`config.mk`:
```
export PLATFORM = asap7
export DESIGN_NAME = hazard_controller
export DESIGN_NICKNAME = d
export VERILOG_FILES = /design/src/rtl/hazard_controller_pkg.sv /design/src/rtl/hazard_sat_counter.sv /design/src/rtl/hazard_controller.sv
export SDC_FILE = /design/constraint.sdc
export NUM_CORES = 1
export LEC_CHECK = 0
export BUFFER_PORTS_ARGS = -buffer_cell BUFx4_ASAP7_75t_R
export CAP_MARGIN = 20
export CORE_AREA = 1 1 9.1 9.3
export CORNER = BC
export CTS_CLUSTER_SIZE = 10
export DETAILED_ROUTE_END_ITERATION = 7
export DIE_AREA = 0 0 10.1 10.3
export PLACE_DENSITY_LB_ADDON = 0.08
export REMOVE_ABC_BUFFERS = 1
export SETUP_SLACK_MARGIN = 20.0
export SLEW_MARGIN = 20
export SYNTH_ARGS = -nofsm -noshare
export SYNTH_HDL_FRONTEND = slang
export SYNTH_SLANG_ARGS = --single-unit
```
`constraint.sdc`:
```
# times in ps, capacitances in fF
create_clock -name clk -period 250 [get_ports clk]
set_input_delay 25 -clock clk [delete_from_list [all_inputs] [get_ports clk]]
set_output_delay 25 -clock clk [all_outputs]
set_load 5 [all_outputs]
```
`src/rtl/hazard_controller_pkg.sv`:
```
// Shared definitions for the hazard controller: register address width,
// shadow-entry layout, the bubble constant and the destination-match helper.
package hazard_controller_pkg;

  localparam int REG_ADDRESS_LEN = 4;
  localparam int HZ_ENTRY_LEN    = 3 + REG_ADDRESS_LEN;

  typedef struct packed {
    logic                       v;
    logic                       wb_en;
    logic                       mem_read;
    logic [REG_ADDRESS_LEN-1:0] dest;
  } hz_entry_t;

  localparam hz_entry_t HZ_BUBBLE = hz_entry_t'({HZ_ENTRY_LEN{1'b0}});

  // A stage produces a value for r only if it holds a real, writing instruction.
  function automatic logic hz_match(input hz_entry_t e, input logic [REG_ADDRESS_LEN-1:0] r);
    return e.v & e.wb_en & (e.dest == r);
  endfunction

endpackage

```
`src/rtl/hazard_sat_counter.sv`:
```
// Saturating up-counter with enable; sticks at all-ones instead of wrapping.
module hazard_sat_counter #(
  parameter int CNT_W = 16
) (
  input  logic             clk,
  input  logic             rst,
  input  logic             en,
  output logic [CNT_W-1:0] count
);

  always_ff @(posedge clk) begin
    if (rst)
      count <= '0;
    else if (en && (count != {CNT_W{1'b1}}))
      count <= count + {{(CNT_W-1){1'b0}}, 1'b1};
  end

endmodule

```
`src/rtl/hazard_controller.sv`:
```
// Stall/flush controller: shadows EXE and MEM destinations and flags RAW hazards
// against the ID-stage sources, with saturating stall and flush counters.
module hazard_controller
  import hazard_controller_pkg::*;
#(
  parameter int REG_ADDR_W = REG_ADDRESS_LEN,
  parameter int CNT_W      = 16
) (
  input  logic                  clk,
  input  logic                  rst,
  input  logic                  id_valid,
  input  logic [REG_ADDR_W-1:0] id_src1,
  input  logic [REG_ADDR_W-1:0] id_src2,
  input  logic                  id_uses_src1,
  input  logic                  id_two_src,
  input  logic                  id_wb_en,
  input  logic [REG_ADDR_W-1:0] id_dest,
  input  logic                  id_mem_read,
  input  logic                  exe_branch_taken,
  input  logic                  fwd_en,
  input  logic                  freeze,
  output logic                  hazard,
  output logic                  flush,
  output logic [CNT_W-1:0]      stall_count,
  output logic [CNT_W-1:0]      flush_count
);

  hz_entry_t exe_q, mem_q;
  hz_entry_t exe_d, mem_d;
  logic      exe_hit, mem_hit, raw_hazard;

  assign exe_hit = (id_uses_src1 & hz_match(exe_q, id_src1)) |
                   (id_two_src   & hz_match(exe_q, id_src2));
  assign mem_hit = (id_uses_src1 & hz_match(mem_q, id_src1)) |
                   (id_two_src   & hz_match(mem_q, id_src2));

  // With forwarding only a load still in EXE cannot be bypassed in time.
  assign raw_hazard = id_valid & (fwd_en ? (exe_q.mem_read & exe_hit)
                                         : (exe_hit | mem_hit));

  // A taken branch makes the ID instruction wrong-path, so it never stalls.
  assign flush  = exe_branch_taken & ~freeze;
  assign hazard = raw_hazard & ~exe_branch_taken;

  always_comb begin
    exe_d = exe_q;
    mem_d = mem_q;
    if (!freeze) begin
      mem_d = exe_q;
      if (flush || hazard) begin
        exe_d = HZ_BUBBLE;
      end else begin
        exe_d.v        = id_valid;
        exe_d.wb_en    = id_wb_en & id_valid;
        exe_d.mem_read = id_mem_read & id_valid;
        exe_d.dest     = id_dest;
      end
    end
  end

  always_ff @(posedge clk) begin
    if (rst) begin
      exe_q <= HZ_BUBBLE;
      mem_q <= HZ_BUBBLE;
    end else begin
      exe_q <= exe_d;
      mem_q <= mem_d;
    end
  end

  hazard_sat_counter #(.CNT_W(CNT_W)) u_stall_cnt (
    .clk   (clk),
    .rst   (rst),
    .en    (hazard & ~freeze),
    .count (stall_count)
  );

  hazard_sat_counter #(.CNT_W(CNT_W)) u_flush_cnt (
    .clk   (clk),
    .rst   (rst),
    .en    (flush),
    .count (flush_count)
  );

endmodule

```
# ---- Word-level counts from Yosys, hierarchy flattened
# Cells that the tools add are included.
dict set report word_totals {
  wordCells 44
  n_memories 0
  mem_bits_ro 0
  output_inout_bits 34
  register_bits 45
  latch_bits 0
  mem_bits_rw 0
}
dict set report classes {
  muxes 2
  n_bitwise 22
  mul 0
  addsub 2
  order_cmp 0
  reduce_logical 3
  div_mod_pow 0
  n_shift 0
  n_eq_ne 6
}
# cell count
set ops {}
lappend ops {{16-bit by 1-bit adder with 16-bit output (second input constant)} 2}
lappend ops {{16-bit inequality test (second input constant)} 2}
lappend ops {{1-bit bitwise AND} 17}
lappend ops {{4-bit equality test} 4}
lappend ops {{7-bit two-way mux} 1}
lappend ops {{1-bit OR} 3}
lappend ops {{1-bit logical AND} 2}
lappend ops {{1-bit NOT} 2}
lappend ops {{1-bit logical OR} 1}
lappend ops {{1-bit two-way mux} 1}

# ---- Logic depth before layout (Yosys ltp)
# Gate-level depths: netlist of run 1.
dict set report depth {
  depth_word 10
  depth_mapped 9
}

# ---- By module
# From an unflattened synthesis of run 1, not the netlist that was laid out.
dict set report hier_totals {
  cells_unflattened 281
  hier_area_um2 37.441
}
# module area_each_um2 cells_each n_inst seq_area_each_um2
set by_module_without_submodules {}
lappend by_module_without_submodules {hazard_sat_counter 12.787 95 2 4.666}
lappend by_module_without_submodules {hazard_controller 11.868 91 1 3.791}

# ---- Worst setup path before layout of run 1
# Ideal clock, no wire load.
dict set report synth_path {
  path_kind {register to register}
  from {register u_stall_cnt.count[1]}
  to {register u_stall_cnt.count[6]}
  arrival_ps 203.5
  setup_time_ps 15.2
  path_slack_ps 31.3
  path_stages_with_launch 9
  n_path_buf 2
  synth_period_minus_slack_ps 218.7
  required_time_ps 234.8
  path_cell_list {DFFHQNx1 -> OR5x1 -> BUFx3 -> NOR3x2 -> AO31x2 -> AO21x2 -> BUFx6f -> OR4x1 -> AND3x2}
}
dict set report synth_between {
  elab_chain_len 2
  elab_cells_between_ends 3
  classes_between {add/sub: 1; eq/ne: 1; reduce/logical: 1}
}
# item line_no
set synth_lines {}
lappend synth_lines {{start, declared} hazard_sat_counter.sv:8} ;# output logic [CNT_W-1:0] count
lappend synth_lines {{start signal, assigned} hazard_sat_counter.sv:15} ;# count <= count + {{(CNT_W-1){1'b0}}, 1'b1};
lappend synth_lines {{branches (longest 2 deep; another with 16-bit by 1-bit adder with 16-bit output)} -}
# Parallel ways; which one is timed is not known.
# A chain may end at the register's enable or synchronous reset.

# ---- Final worst setup path of run 1
dict set report layout_path {
  from {register exe_q[0] (netlist bit)}
  to {output port hazard}
}
dict set report layout_between {
  elab_chain_len 8
  elab_cells_between_ends 12
  classes_between {eq/ne: 2; mux: 1; bitwise: 9}
}
# item line_no
set layout_lines {}
lappend layout_lines {{start, declared} hazard_controller.sv:28} ;# hz_entry_t exe_q, mem_q;
lappend layout_lines {{start signal, assigned} hazard_controller.sv:63} ;# exe_q <= HZ_BUBBLE;
lappend layout_lines {{start signal, assigned} hazard_controller.sv:66} ;# exe_q <= exe_d;
lappend layout_lines {{4-bit equality test} hazard_controller_pkg.sv:19} ;# return e.v & e.wb_en & (e.dest == r);
lappend layout_lines {{1-bit bitwise AND} hazard_controller_pkg.sv:19}
lappend layout_lines {{1-bit bitwise AND (on tied branches)} {hazard_controller.sv:32, hazard_controller.sv:33}}
lappend layout_lines {{1-bit OR *} hazard_controller.sv:32} ;# assign exe_hit = (id_uses_src1 & hz_match(exe_q, id_src1)) |
lappend layout_lines {{1-bit OR / 1-bit bitwise AND (equally long branches)} {hazard_controller.sv:39, hazard_controller.sv:38}}
lappend layout_lines {{1-bit two-way mux *} hazard_controller.sv:38} ;# assign raw_hazard = id_valid & (fwd_en ? (exe_q.mem_read & exe_hit)
lappend layout_lines {{1-bit bitwise AND *} hazard_controller.sv:38}
lappend layout_lines {{1-bit bitwise AND *} hazard_controller.sv:43} ;# assign hazard = raw_hazard & ~exe_branch_taken;
lappend layout_lines {{end, declared} hazard_controller.sv:22} ;# output logic hazard,
# Every way passes the cells marked *; elsewhere a longest branch is shown, timed or not.

==> results of run 1 <==
[stage by stage]
step / setup slack, ps / hold slack, ps / instances / area [sq um]
floorplan: 28.5 / 19.7 / 263 / 34.1
global placement: 29.4 / 36.4 / 384 / 42.0
detailed placement: 27.1 / 36.7 / 384 / 42.0
CTS: 15.0 / 8.65 / 403 / 43.9
global route: 5.90 / 7.33 / 407 / 44.4
finish: 16.2 / 10.0 / 407 / 44.4
[sequential cells by signal, indices dropped and copies added (netlist names)]
register,count
u_stall_cnt.count,16
u_flush_cnt.count,16
exe_q,7
mem_q,6
[kinds of logic after synthesis]
family                    Yosys count  synth area share, %
AOI/OAI and AO/OA                  52                 17.9
buffers and inverters              56                 8.29
DFF                                45                 37.5
and+or+nand+nor                   102                 28.1
xor gates and xnor gates           18                 8.25
[how the worst min path moves through the flow]
stage	to	slack, ps	depth (start not counted)
3_3_place_gp	u_stall_cnt.count[15]	36	1
2_1_floorplan	u_stall_cnt.count[15]	20	1
6_report	u_stall_cnt.count[15]	10	3
4_1_cts	u_stall_cnt.count[15]	9	3
3_5_place_dp	u_stall_cnt.count[15]	37	1
5_1_grt	u_stall_cnt.count[15]	7	3
[worst max-delay path, stage by stage (launching register included)]
cell and delay [ps]:
DFFHQNx1 49, XNOR2x2 27, OR5x1 31, OA22x2 21, AND2x4 16, NOR3x2 8
BUFx6f 15
[repair_timing]
action / 4_1_cts / 5_1_grt
setup buffers: 6 / 3
pin swaps: 12 / 2
hold buffers: 5 / 0
cloned: 0 / 1
setup endpoints to repair: 1 / 8
hold endpoints to repair: 6 / 0
gates resized for setup: 4 / 0
[metal layers]
metal  track usage, %  vias up
M1                  -     1085
M2               18.0     1375
M3               14.4      188
M4               3.86       29
M5               2.50        0
M6                  0        0
M7                  0        -
[area by class of cell]
type / count / share of cell area [%]
clock buffers: 8 / 1.87
inverters: 46 / 4.54
multi-input cells: 173 / 43.4
flip-flops and latches: 45 / 29.6
well taps: 60 / 3.94
repair buffers: 75 / 16.7
[cell usage in the layout (no fill, tap or decap), types with 3 or more instances in the layout]
| master | n |
|---|---|
| BUFx2 | 10 |
| OR2x2 | 6 |
| OR5x1 | 7 |
| BUFx3 | 14 |
| NAND2x1 | 17 |
| OR3x1 | 18 |
| OA211x2 | 9 |
| AND2x2 | 10 |
| BUFx4 | 54 |
| OAI21x1 | 9 |
| AND3x1 | 16 |
| NOR2x1 | 6 |
| AO31x2 | 3 |
| DFFHQNx1 | 45 |
| AO32x1 | 7 |
| XNOR2x2 | 16 |
| INVx1 | 46 |
| AOI21x1 | 5 |
| OR4x1 | 12 |
| AO21x1 | 12 |
[power by group through the flow]
stage / logic [uW] / registers (uW) / clock network (uW)
finish: 61.7 / 278 / 163
global route: 64.1 / 279 / 172
CTS: 61.9 / 278 / 164
detailed placement: 57.8 / 289 / 0
global placement: 57.7 / 289 / 0
floorplan: 33.8 / 289 / 0
==> results.md, run 1 <==
Status:
- The flow ran to the end, and the final reports show no timing, DRC or antenna violations.

Critical path:
- STA classifies the critical path endpoint as a primary output.
- The critical path startpoint category is a flip-flop.
- The reg-to-reg endpoint is u_stall_cnt.count[10].
- Across all register-to-register paths, the minimum setup slack is 24 ps.
- The startpoint of the worst-slack reg-to-reg timing path is exe_q[0].
- The worst setup path is of the flip-flop to primary output kind.
- The critical path data arrival time is 209 ps.
- STA puts the critical path data required time at 225 ps.
- The worst setup path startpoint is exe_q[0].
- For the worst flop-to-flop path, the logic depth is 8.
- The highest fanout seen on the critical path is 3.
- The critical path ends at hazard.

Yosys:
- The top-area cell type share of the netlist area is 37.5%.
- The synthesized design contains 45 register bits.
- The post-synthesis instance area is 35.0 sq um.
- Dividing the synthesized area by the synthesized cell count gives 0.128 sq um.
- After synthesis, flip-flops and latches occupy 37.5% of the total area.
- For this run, the number of Yosys warnings is 1.
- The most numerous cell in the Yosys netlist is INVx1.
- The instance count of the mapped netlist is 273.
- After synthesis, the most frequently instantiated cells are INVx1, DFFHQNx1, OR3x1, NAND2x1.
- The distinct cell type count of the synthesized netlist is 31.
- The share of flip-flops with an asynchronous set or reset after synthesis is 0%.
- DFFHQNx1 takes more of the synthesized area than any other cell.
- Among all flip-flop cells after synthesis, the most frequent one is DFFHQNx1.
- By area the synthesized netlist is led by DFFHQNx1, XNOR2x2, INVx1.

Global route:
- Global routing used 7.90% of the available tracks across all layers.
- The global-route wire length before repair is 1.08 mm.
- The overall overflow remaining after global route is 0.
- Entering global routing, the biggest net connects 24 pins.
- The via count of the first global-routing pass came to 2505.

Route:
- After detailed routing, the number of remaining DRC violations is 0.
- The count of nets left with antenna violations once routing finished came out at 0.
- The pre-antenna-repair detailed-routing pass consisted of 2 iterations.
- The number of design-rule violations left by the first detailed-router iteration is 49.
- Dividing the detail-routed wire length by the instance count gives 1.62 um.
- The via density per instance is 6.58.
- The highest metal layer carrying signal wires in the routed design is M5.
- The detailed router put a total of 252 um of wire on M2.
- The count of vias placed by the detailed router is 2677.
- In the detailed route, the total length drawn on M4 is 81 um.
- The wire length reported by the detailed router is 660 um.
- The routed design uses 307 um of M3 wire.

Die:
- The row count is 30.
- The region available for standard cell placement spans 65.2 sq um.
- Once the floorplan was initialized, standard cells occupied 53.7% of the core.
- The die area is 104 sq um.
- The horizontal die dimension is 10.1 um.
- 56 I/O pins were placed.
- The vertical die dimension is 10.3 um.

Layout:
- For this run, the post-layout net count is 368.
- The area growth from synthesis to final layout is 26.8%.
- The sequential cell area is 13.1 sq um.
- The final design utilization is 68.1%.
- The number of antenna diodes in the final layout is 0.
- In the final layout, the share of cells above drive strength 1 is 40.1%.
- Counting the fill cells in the layout gives 390.
- The area occupied by multi-input gates is 19.2 sq um.

Power and ir drop:
- The switching portion of total power is 23.7%.
- The static leakage power is 0.0293 uW.
- In this run the power density over the cells is 11300 nW/um^2.
- Cell internal power was estimated by the tool at 384 uW.
- The peak supply drop is 2.71 mV.
- The clock share of power is 32.3%.
- Per report_power, the combinational group accounts for 12.3% of the total.
- The switching power total is 119 uW.
- The sequential cell fraction of total power is 55.4%.
- The overall power of the completed layout is 503 uW.

STA:
- Setup repair after global routing could not meet its margin everywhere.
- The slew of the pin with the lowest slew margin is 53.1 ps.
- The upper clock frequency limit is 4.28 GHz.
- The final-report setup violation count is 0.
- In the finished design, the share of the clock period the worst path needs comes to 93.5%.
- Summed over all failing endpoints, the final setup total negative slack is 0 ps.
- The clock tree skew after final layout is 3.51 ps.
- The smallest clock period supported by the final layout is computed as 234 ps.
- The count of final hold-check violations is 0.
- The final-report max-slew violation count was 0.
- The worst slew margin relative to its limit is 83.4%.

Worst hold path:
- The source of the worst hold timing path is rst.
- The path type of the worst min-delay path is primary input to flip-flop.

Clocking:
- CTS built an H-tree with a depth of 2.
- The number of buffers created by CTS is 5.
- The longest clock path from root to sink contains 2 buffers.
- The clock network latency to the later pin of the worst-skew pair is 41 ps.
- After clock tree synthesis, the clock-pin slew on the worst setup and hold paths is 30 ps.
- The master cell of the clock root buffer is BUFx2.
- TritonCTS built the clock tree.
- The number of clock sinks is 45.

Placed design:
- The count of input and output buffers is 55.
- Once detailed placement completed, the half-perimeter wirelength came to 498 um.
- Routability-driven placement finished with a final weighted congestion of 0.548.

Job:
- The max-capacitance violation count is 0.
(Power assumes the default switching activity.)
==> run 2, diff against run 1 <==
--- a/config.mk
+++ b/config.mk
@@ -14,5 +14,4 @@
 export DIE_AREA = 0 0 10.1 10.3
 export PLACE_DENSITY_LB_ADDON = 0.08
-export REMOVE_ABC_BUFFERS = 1
 export SETUP_SLACK_MARGIN = 20.0
 export SLEW_MARGIN = 20
==> constraint.sdc (replaced) <==
# times in ps, capacitances in fF
create_clock -name clk -period 250 [get_ports clk]
set_input_delay 25 -clock clk [delete_from_list [all_inputs] [get_ports clk]]
set_output_delay 25 -clock clk [all_outputs]
set_load 10 [all_outputs]
==> results.md, run 2 (same netlist as run 1, synthesis figures left out) <==
Placed design:
- The placed instance area is 41.9 sq um (-0.21%).
- The count of input and output buffers is 55 (unchanged).
- The sum of net half-perimeters after detailed placement was 493 um (-0.96%).
- The number of instances in the placed design is 383 (-0.26%).
- The placer's final routability congestion estimate came to 0.529 (-3.6%).

Die:
- The initial core utilization came to 53.7% (unchanged).
- The number of top-level design ports is 56 (unchanged).
- The die area is 104 sq um (unchanged).
- The vertical die dimension is 10.3 um (unchanged).
- The horizontal die dimension is 10.1 um (unchanged).
- The row count is 30 (unchanged).
- The core outline area is 65.2 sq um (unchanged).

Critical path:
- The highest fanout seen on the critical path came to 3 (unchanged).
- The nature of the critical path endpoint is a primary output.
- The type of the worst setup path is flip-flop to primary output.
- STA classifies the critical path startpoint as a flip-flop.
- The critical path data arrival time is 214 ps (+5 ps).
- The highest-delay cell along the critical path is DFFHQNx1.
- The biggest cell delay along the critical path is 49 ps (about the same).
- The required arrival time at the worst endpoint is 225 ps (about the same).
- Traced cell by cell, the critical path runs through XNOR2x2, OR5x1, OA22x2, AND2x4, NOR3x2, BUFx6f.

Layout:
- The top cell types in the final layout, fill and taps aside, are BUFx4, INVx1, DFFHQNx1.
- The count of placed standard cells in the final layout, fillers left out is 408 (+0.25%).
- The final design utilization is 68.4% (+0.34 points).
- The area growth from synthesis to layout is 27.4%.
- The largest registers in the layout are u_flush_cnt.count (16), u_stall_cnt.count (16), exe_q (7).
- The layout net count is 369 (+0.27%).
- The antenna diode count is 0 (unchanged).
- The ratio of cells with drive above 1 in the final layout is 40.2% (+0.17 points).
- The post-route cell area is 44.6 sq um (+0.49%).
- The count of filler cells inserted in the layout is 358 (-8.2%).
- The leading cell type in the layout, fill and taps excluded is BUFx4.

Global route:
- The combined global-route utilization of all metal layers is 7.81% (-0.089 points).
- The largest net degree at the start of global routing is 24 (unchanged).
- The global-route wire length before repair was 1.08 mm (-0.55%).
- The via count of the first global-routing pass is 2484 (-0.84%).
- The overall overflow remaining after global route is 0 (unchanged).

Clocking:
- TritonCTS built the clock tree.
- The deepest level of the CTS H-tree is 2 (unchanged).
- The clock network latency to the later pin of the worst-skew pair is 41 ps (about the same).
- The buffer depth of the longest clock path is 2 (unchanged).
- The number of clock sinks is 45 (unchanged).
- The tree is rooted in a BUFx2.
- The number of buffers created by CTS is 5 (unchanged).
- The clock transition at the registers of the reported paths was 31 ps (about the same).

Power and ir drop:
- The overall power of the completed layout came to 517 uW (+2.7%).
- The static leakage power is 0.0297 uW (+1.5%).
- The peak supply drop was 2.84 mV (+4.9%).
- The power density normalized to cell area is 11600 nW/um^2 (+2.2%).

Route:
- The number of search-and-repair iterations in the first detailed-routing pass is 2 (unchanged).
- The wire length reported by the detailed router was 658 um (-0.30%).
- The number of design-rule violations left by the first detailed-router iteration was 38 (-22%).
- The average wire per cell in the routed design came to 1.61 um (-0.55%).
- The via density per instance is 6.56 (-0.32%).
- The post-detailed-route count of antenna-violating nets is 0 (unchanged).
- The count of vias placed by the detailed router came to 2675 (-0.075%).
- The count of unresolved DRC violations after routing was 0 (unchanged).

Worst hold path:
- The path type of the worst min-delay path is primary input to flip-flop.

STA:
- The upper clock frequency limit came to 4.19 GHz (-2.0%).
- The clock tree skew after final layout was 3.76 ps (+0.256 ps).
- The worst slew margin relative to its limit was 83.7% (+0.29 points).
- The clock period minus worst slack was 239 ps (+4.75 ps).
- The final critical-path share of the clock period is 95.4% (+1.9 points).
- Setup repair after global routing could not meet its margin everywhere.
- The final-report max-slew violation count is 0 (unchanged).
- The count of final hold-check violations was 0 (unchanged).
- The final-report setup violation count is 0 (unchanged).
- The final-layout setup total negative slack is 0 ps (unchanged).
- The slew of the pin with the lowest slew margin is 52.1 ps (-0.930 ps).

Yosys:
- The number of nets handed over by synthesis was 295.

Status:
- The run finished with clean final reports.

Job:
- The max-capacitance violation count came to 0 (unchanged).
[run 2: cell count changes in the layout (fill, tap and decap cells not counted)]
cell / delta
BUFx2: +1
BUFx6f: +1
BUFx12: +1
BUFx4f: -2
[run 2: power breakdown]
| part | internal [uW] | leakage [uW] | switching (uW) |
|---|---|---|---|
| Clock | 86.5 | 0.000718 | 88.5 |
| Sequential | 274 | 0.00740 | 4.57 |
| Combinational | 35.7 | 0.0216 | 26.9 |
| Total | 397 | 0.0297 | 120 |
[run 2: worst max-delay path, delay by kind of cell, from the launching register on]
| kind | cells | cell delay [ps] |
|---|---|---|
| buffers and inverters | 1 | 17 |
| AO/OA/AOI/OAI | 1 | 22 |
| AND/OR/NAND/NOR | 3 | 56 |
| XOR/XNOR | 1 | 27 |
| flip-flops | 1 | 49 |
[run 2: final cells by class]
cell class / instances / area [sq um] / share of cell area [%]
clock buffer: 8 / 0.904 / 2.03
inverter: 46 / 2.01 / 4.51
multi-input combinational: 173 / 19.2 / 43.2
sequential: 45 / 13.1 / 29.4
tap: 60 / 1.75 / 3.93
timing repair buffer: 76 / 7.54 / 16.9
[run 2: worst paths after layout]
check	depth (start not counted)	to	startpoint	slack, ps
hold reg to reg	1	u_stall_cnt.count[15]	u_stall_cnt.count[15]	38
setup / recovery	6	hazard	exe_q[3]	11
setup reg to reg	8	u_stall_cnt.count[10]	exe_q[3]	22
hold / removal	3	u_stall_cnt.count[5]	rst	9
[run 2: per-stage QoR]
stage	hold slack (ps)	setup slack, ps
global route	8.01	4.57
global placement	36.3	30.7
detailed placement	36.8	27.4
CTS	0.498	11.3
finish	8.50	11.5
floorplan	27.6	31.3
[run 2: repair_timing]
action | in CTS | in global routing
endpoints found under the setup margin | 1 | 8
pin swaps | 8 | 3
endpoints found under the hold margin | 5 | 1
hold buffers | 4 | 1
gates cloned | 0 | 1
setup buffers | 7 | 4
gates resized for setup | 4 | 0
[run 2: metal layers]
metal	vias up	GRT usage, %	routed length (um)
M1	1087	-	-
M2	1413	17.7	268
M3	140	14.8	306
M4	35	3.03	57
M5	0	2.66	25
M6	0	0	0
M7	-	0	0
==> run 3, diff against run 2 <==
MAX_ROUTING_LAYER = M5   (was unset)
==> results.md, run 3 (same netlist as run 1, synthesis figures left out) <==
Status:
- The flow ran to the end, and the final reports show no timing, DRC or antenna violations.

Clocking:
- The buffer depth of the longest clock path is 2 (unchanged).
- The number of clock sinks came to 45 (unchanged).
- TritonCTS built the clock tree.
- The clock network latency to the later pin of the worst-skew pair is 41 ps (about the same).
- The master cell of the clock root buffer is BUFx2.
- The clock transition at the registers of the reported paths is 30 ps (about the same).
- The deepest level of the CTS H-tree is 2 (unchanged).
- The number of buffers created by CTS is 5 (unchanged).

Layout:
- In the layout the commonest cells are BUFx4, INVx1, DFFHQNx1.
- The post-route cell area is 44.2 sq um (-0.88%).
- The layout net count was 366 (-0.81%).
- The antenna diode count came to 0 (unchanged).
- In the final layout, the registers with the most flip-flops are u_flush_cnt.count (16), u_stall_cnt.count (16), exe_q (7).
- The leading cell type in the layout, fill and taps excluded is BUFx4.
- The ratio of cells with drive above 1 in the final layout is 39.7% (-0.52 points).
- Relative to the synthesized area, the layout overhead comes to 26.2%.

Power and ir drop:
- The static leakage power is 0.0290 uW (-2.3%).
- The peak supply drop is 3.99 mV (+40%).
- The power density normalized to cell area is 11400 nW/um^2 (-1.7%).
- The overall power of the completed layout is 503 uW (-2.5%).

STA:
- The final-report setup violation count is 0 (unchanged).
- The final critical-path share of the clock period is 95.4% (about the same).
- Setup repair after global routing could not meet its margin everywhere.
- The final critical-path setup slack was 11.4 ps (-0.0836 ps).
- The clock period minus worst slack is 239 ps (+0.0836 ps).
- The final-report max-slew violation count is 0 (unchanged).
- The final-layout setup total negative slack was 0 ps (unchanged).
- The clock tree skew after final layout is 3.85 ps (+0.0824 ps).
- The count of final hold-check violations is 0 (unchanged).
- The slew of the pin with the lowest slew margin was 55.4 ps (+3.29 ps).
- The worst slew margin relative to its limit was 82.7% (-1.0 points).
- The upper clock frequency limit was 4.19 GHz (about the same).

Worst hold path:
- The worst hold path begins at rst.
- The path type of the worst min-delay path is primary input to flip-flop.
- The number of cells on the worst hold path is 3 (unchanged).

Die:
- The initial core utilization is 53.7% (unchanged).
- The number of top-level design ports is 56 (unchanged).
- The core outline area was 65.2 sq um (unchanged).
- The die area came to 104 sq um (unchanged).
- The row count is 30 (unchanged).
- The horizontal die dimension is 10.1 um (unchanged).
- The vertical die dimension is 10.3 um (unchanged).

Route:
- The average wire per cell in the routed design came to 1.64 um (+1.8%).
- The via density per instance is 6.55 (about the same).
- The wire length reported by the detailed router came to 665 um (+1.1%).
- The count of unresolved DRC violations after routing was 0 (unchanged).
- The count of vias placed by the detailed router is 2654 (-0.79%).
- The number of search-and-repair iterations in the first detailed-routing pass came to 4 (+2).
- The number of design-rule violations left by the first detailed-router iteration is 56 (+47%).
- The post-detailed-route count of antenna-violating nets is 0 (unchanged).

Critical path:
- The depth of the critical timing path with buffers and inverters included is 6 (unchanged).
- The critical path goes through XNOR2x2, OR5x1, OA22x2, AND2x4, NOR3x2, BUFx6f.
- The required arrival time at the worst endpoint came to 225 ps (about the same).
- The number of buffer and inverter stages on the critical path is 1 (unchanged).
- The most critical setup path has its startpoint at exe_q[1].
- On the critical path the largest part of the delay comes from simple AND/OR/NAND/NOR gates.
- The biggest cell delay along the critical path is 49 ps (about the same).
- The highest fanout seen on the critical path is 3 (unchanged).
- The startpoint of the worst-slack reg-to-reg timing path is exe_q[1].
- The worst setup path is captured at a primary output.
- The depth of the worst register-to-register path came to 8 (unchanged).
- The type of the worst setup path is flip-flop to primary output.
- The highest-delay cell along the critical path is DFFHQNx1.
- The critical path startpoint category is a flip-flop.
- The critical path data arrival time came to 214 ps (about the same).

Placed design:
- The count of input and output buffers is 55 (unchanged).
- The sum of net half-perimeters after detailed placement was 507 um (+2.8%).
- The placer's final routability congestion estimate is 0.571 (+7.9%).
- The placed instance area is 41.9 sq um (unchanged).
- The worst setup slack before clock tree synthesis is 27.6 ps (+0.146 ps).

Global route:
- The combined global-route utilization of all metal layers came to 10.1% (+2.3 points).
- The global-route wire length before repair is 1.06 mm (-1.6%).
- The routing usage on M4 came to 2.35% (-0.68 points).
- The overall overflow remaining after global route is 0 (unchanged).
- The largest net degree at the start of global routing is 24 (unchanged).
- The via count of the first global-routing pass is 2465 (-0.76%).
- The global routing stage identified its most utilized layer as M2.
- The M2 demand-to-capacity share in global routing is 18.0% (+0.28 points).
- The routing usage on M3 is 14.7% (-0.12 points).

Job:
- The max-capacitance violation count is 0 (unchanged).

Yosys:
- The post-synth net total is 295 (unchanged).
## run 3: changes by cell type in the layout (fill, tap and decap cells not counted)
cell    previous run  this run
BUFx3             14        12
BUFx12             2         1
BUFx6f             3         2
BUFx2             11        10
BUFx4f             0         2
## run 3: per-stage QoR
stage                     hold slack, ps  utilization (%)  cells
final                               9.24             67.8    405
after global routing                7.68             67.8    405
after CTS                           7.78             67.0    400
after detailed placement            36.9             64.3    383
after global placement              36.3             64.3    383
after floorplan                     27.6                -    273
## run 3: power breakdown
group	switching, uW	internal [uW]
clock network	89.4	73.5
registers	4.71	274
logic	26.7	34.6
total	121	383
## run 3: worst register-to-register path: stages, from the launching register on
cell and delay, ps:
DFFHQNx1 49, XNOR2x2 27, OR5x1 32, OA22x2 21
BUFx3 18, AOI21x1 17, BUFx3 19, AO31x2 16
AND3x2 20
## run 3: final timing paths
check        slack (ps)                    end
max                  11                 hazard
min                   9  u_stall_cnt.count[15]
max reg2reg          24   u_stall_cnt.count[3]
min reg2reg          38  u_stall_cnt.count[15]
## run 3: metal layers
metal,up-vias,wire [um]
M5,0,27
M6,0,0
M4,38,46
M1,1081,-
M2,1396,278
M3,139,313
M7,-,0
## run 3: layout make-up
cell class / instances / area (sq um)
fillers: 366 / 21.0
multi-input cells: 173 / 19.2
flip-flops and latches: 45 / 13.1
repair buffers: 73 / 7.22
inverters: 46 / 2.01
well taps: 60 / 1.75
clock buffers: 8 / 0.831
## run 3: repair_timing
action                                 in CTS  in global routing
pin swaps                                   9                  3
endpoints found under the hold margin       6                  0
setup buffers                               4                  4
setup endpoints to repair                   1                  7
cloned                                      0                  1
resized for setup                           4                  0
hold buffers                                5                  0
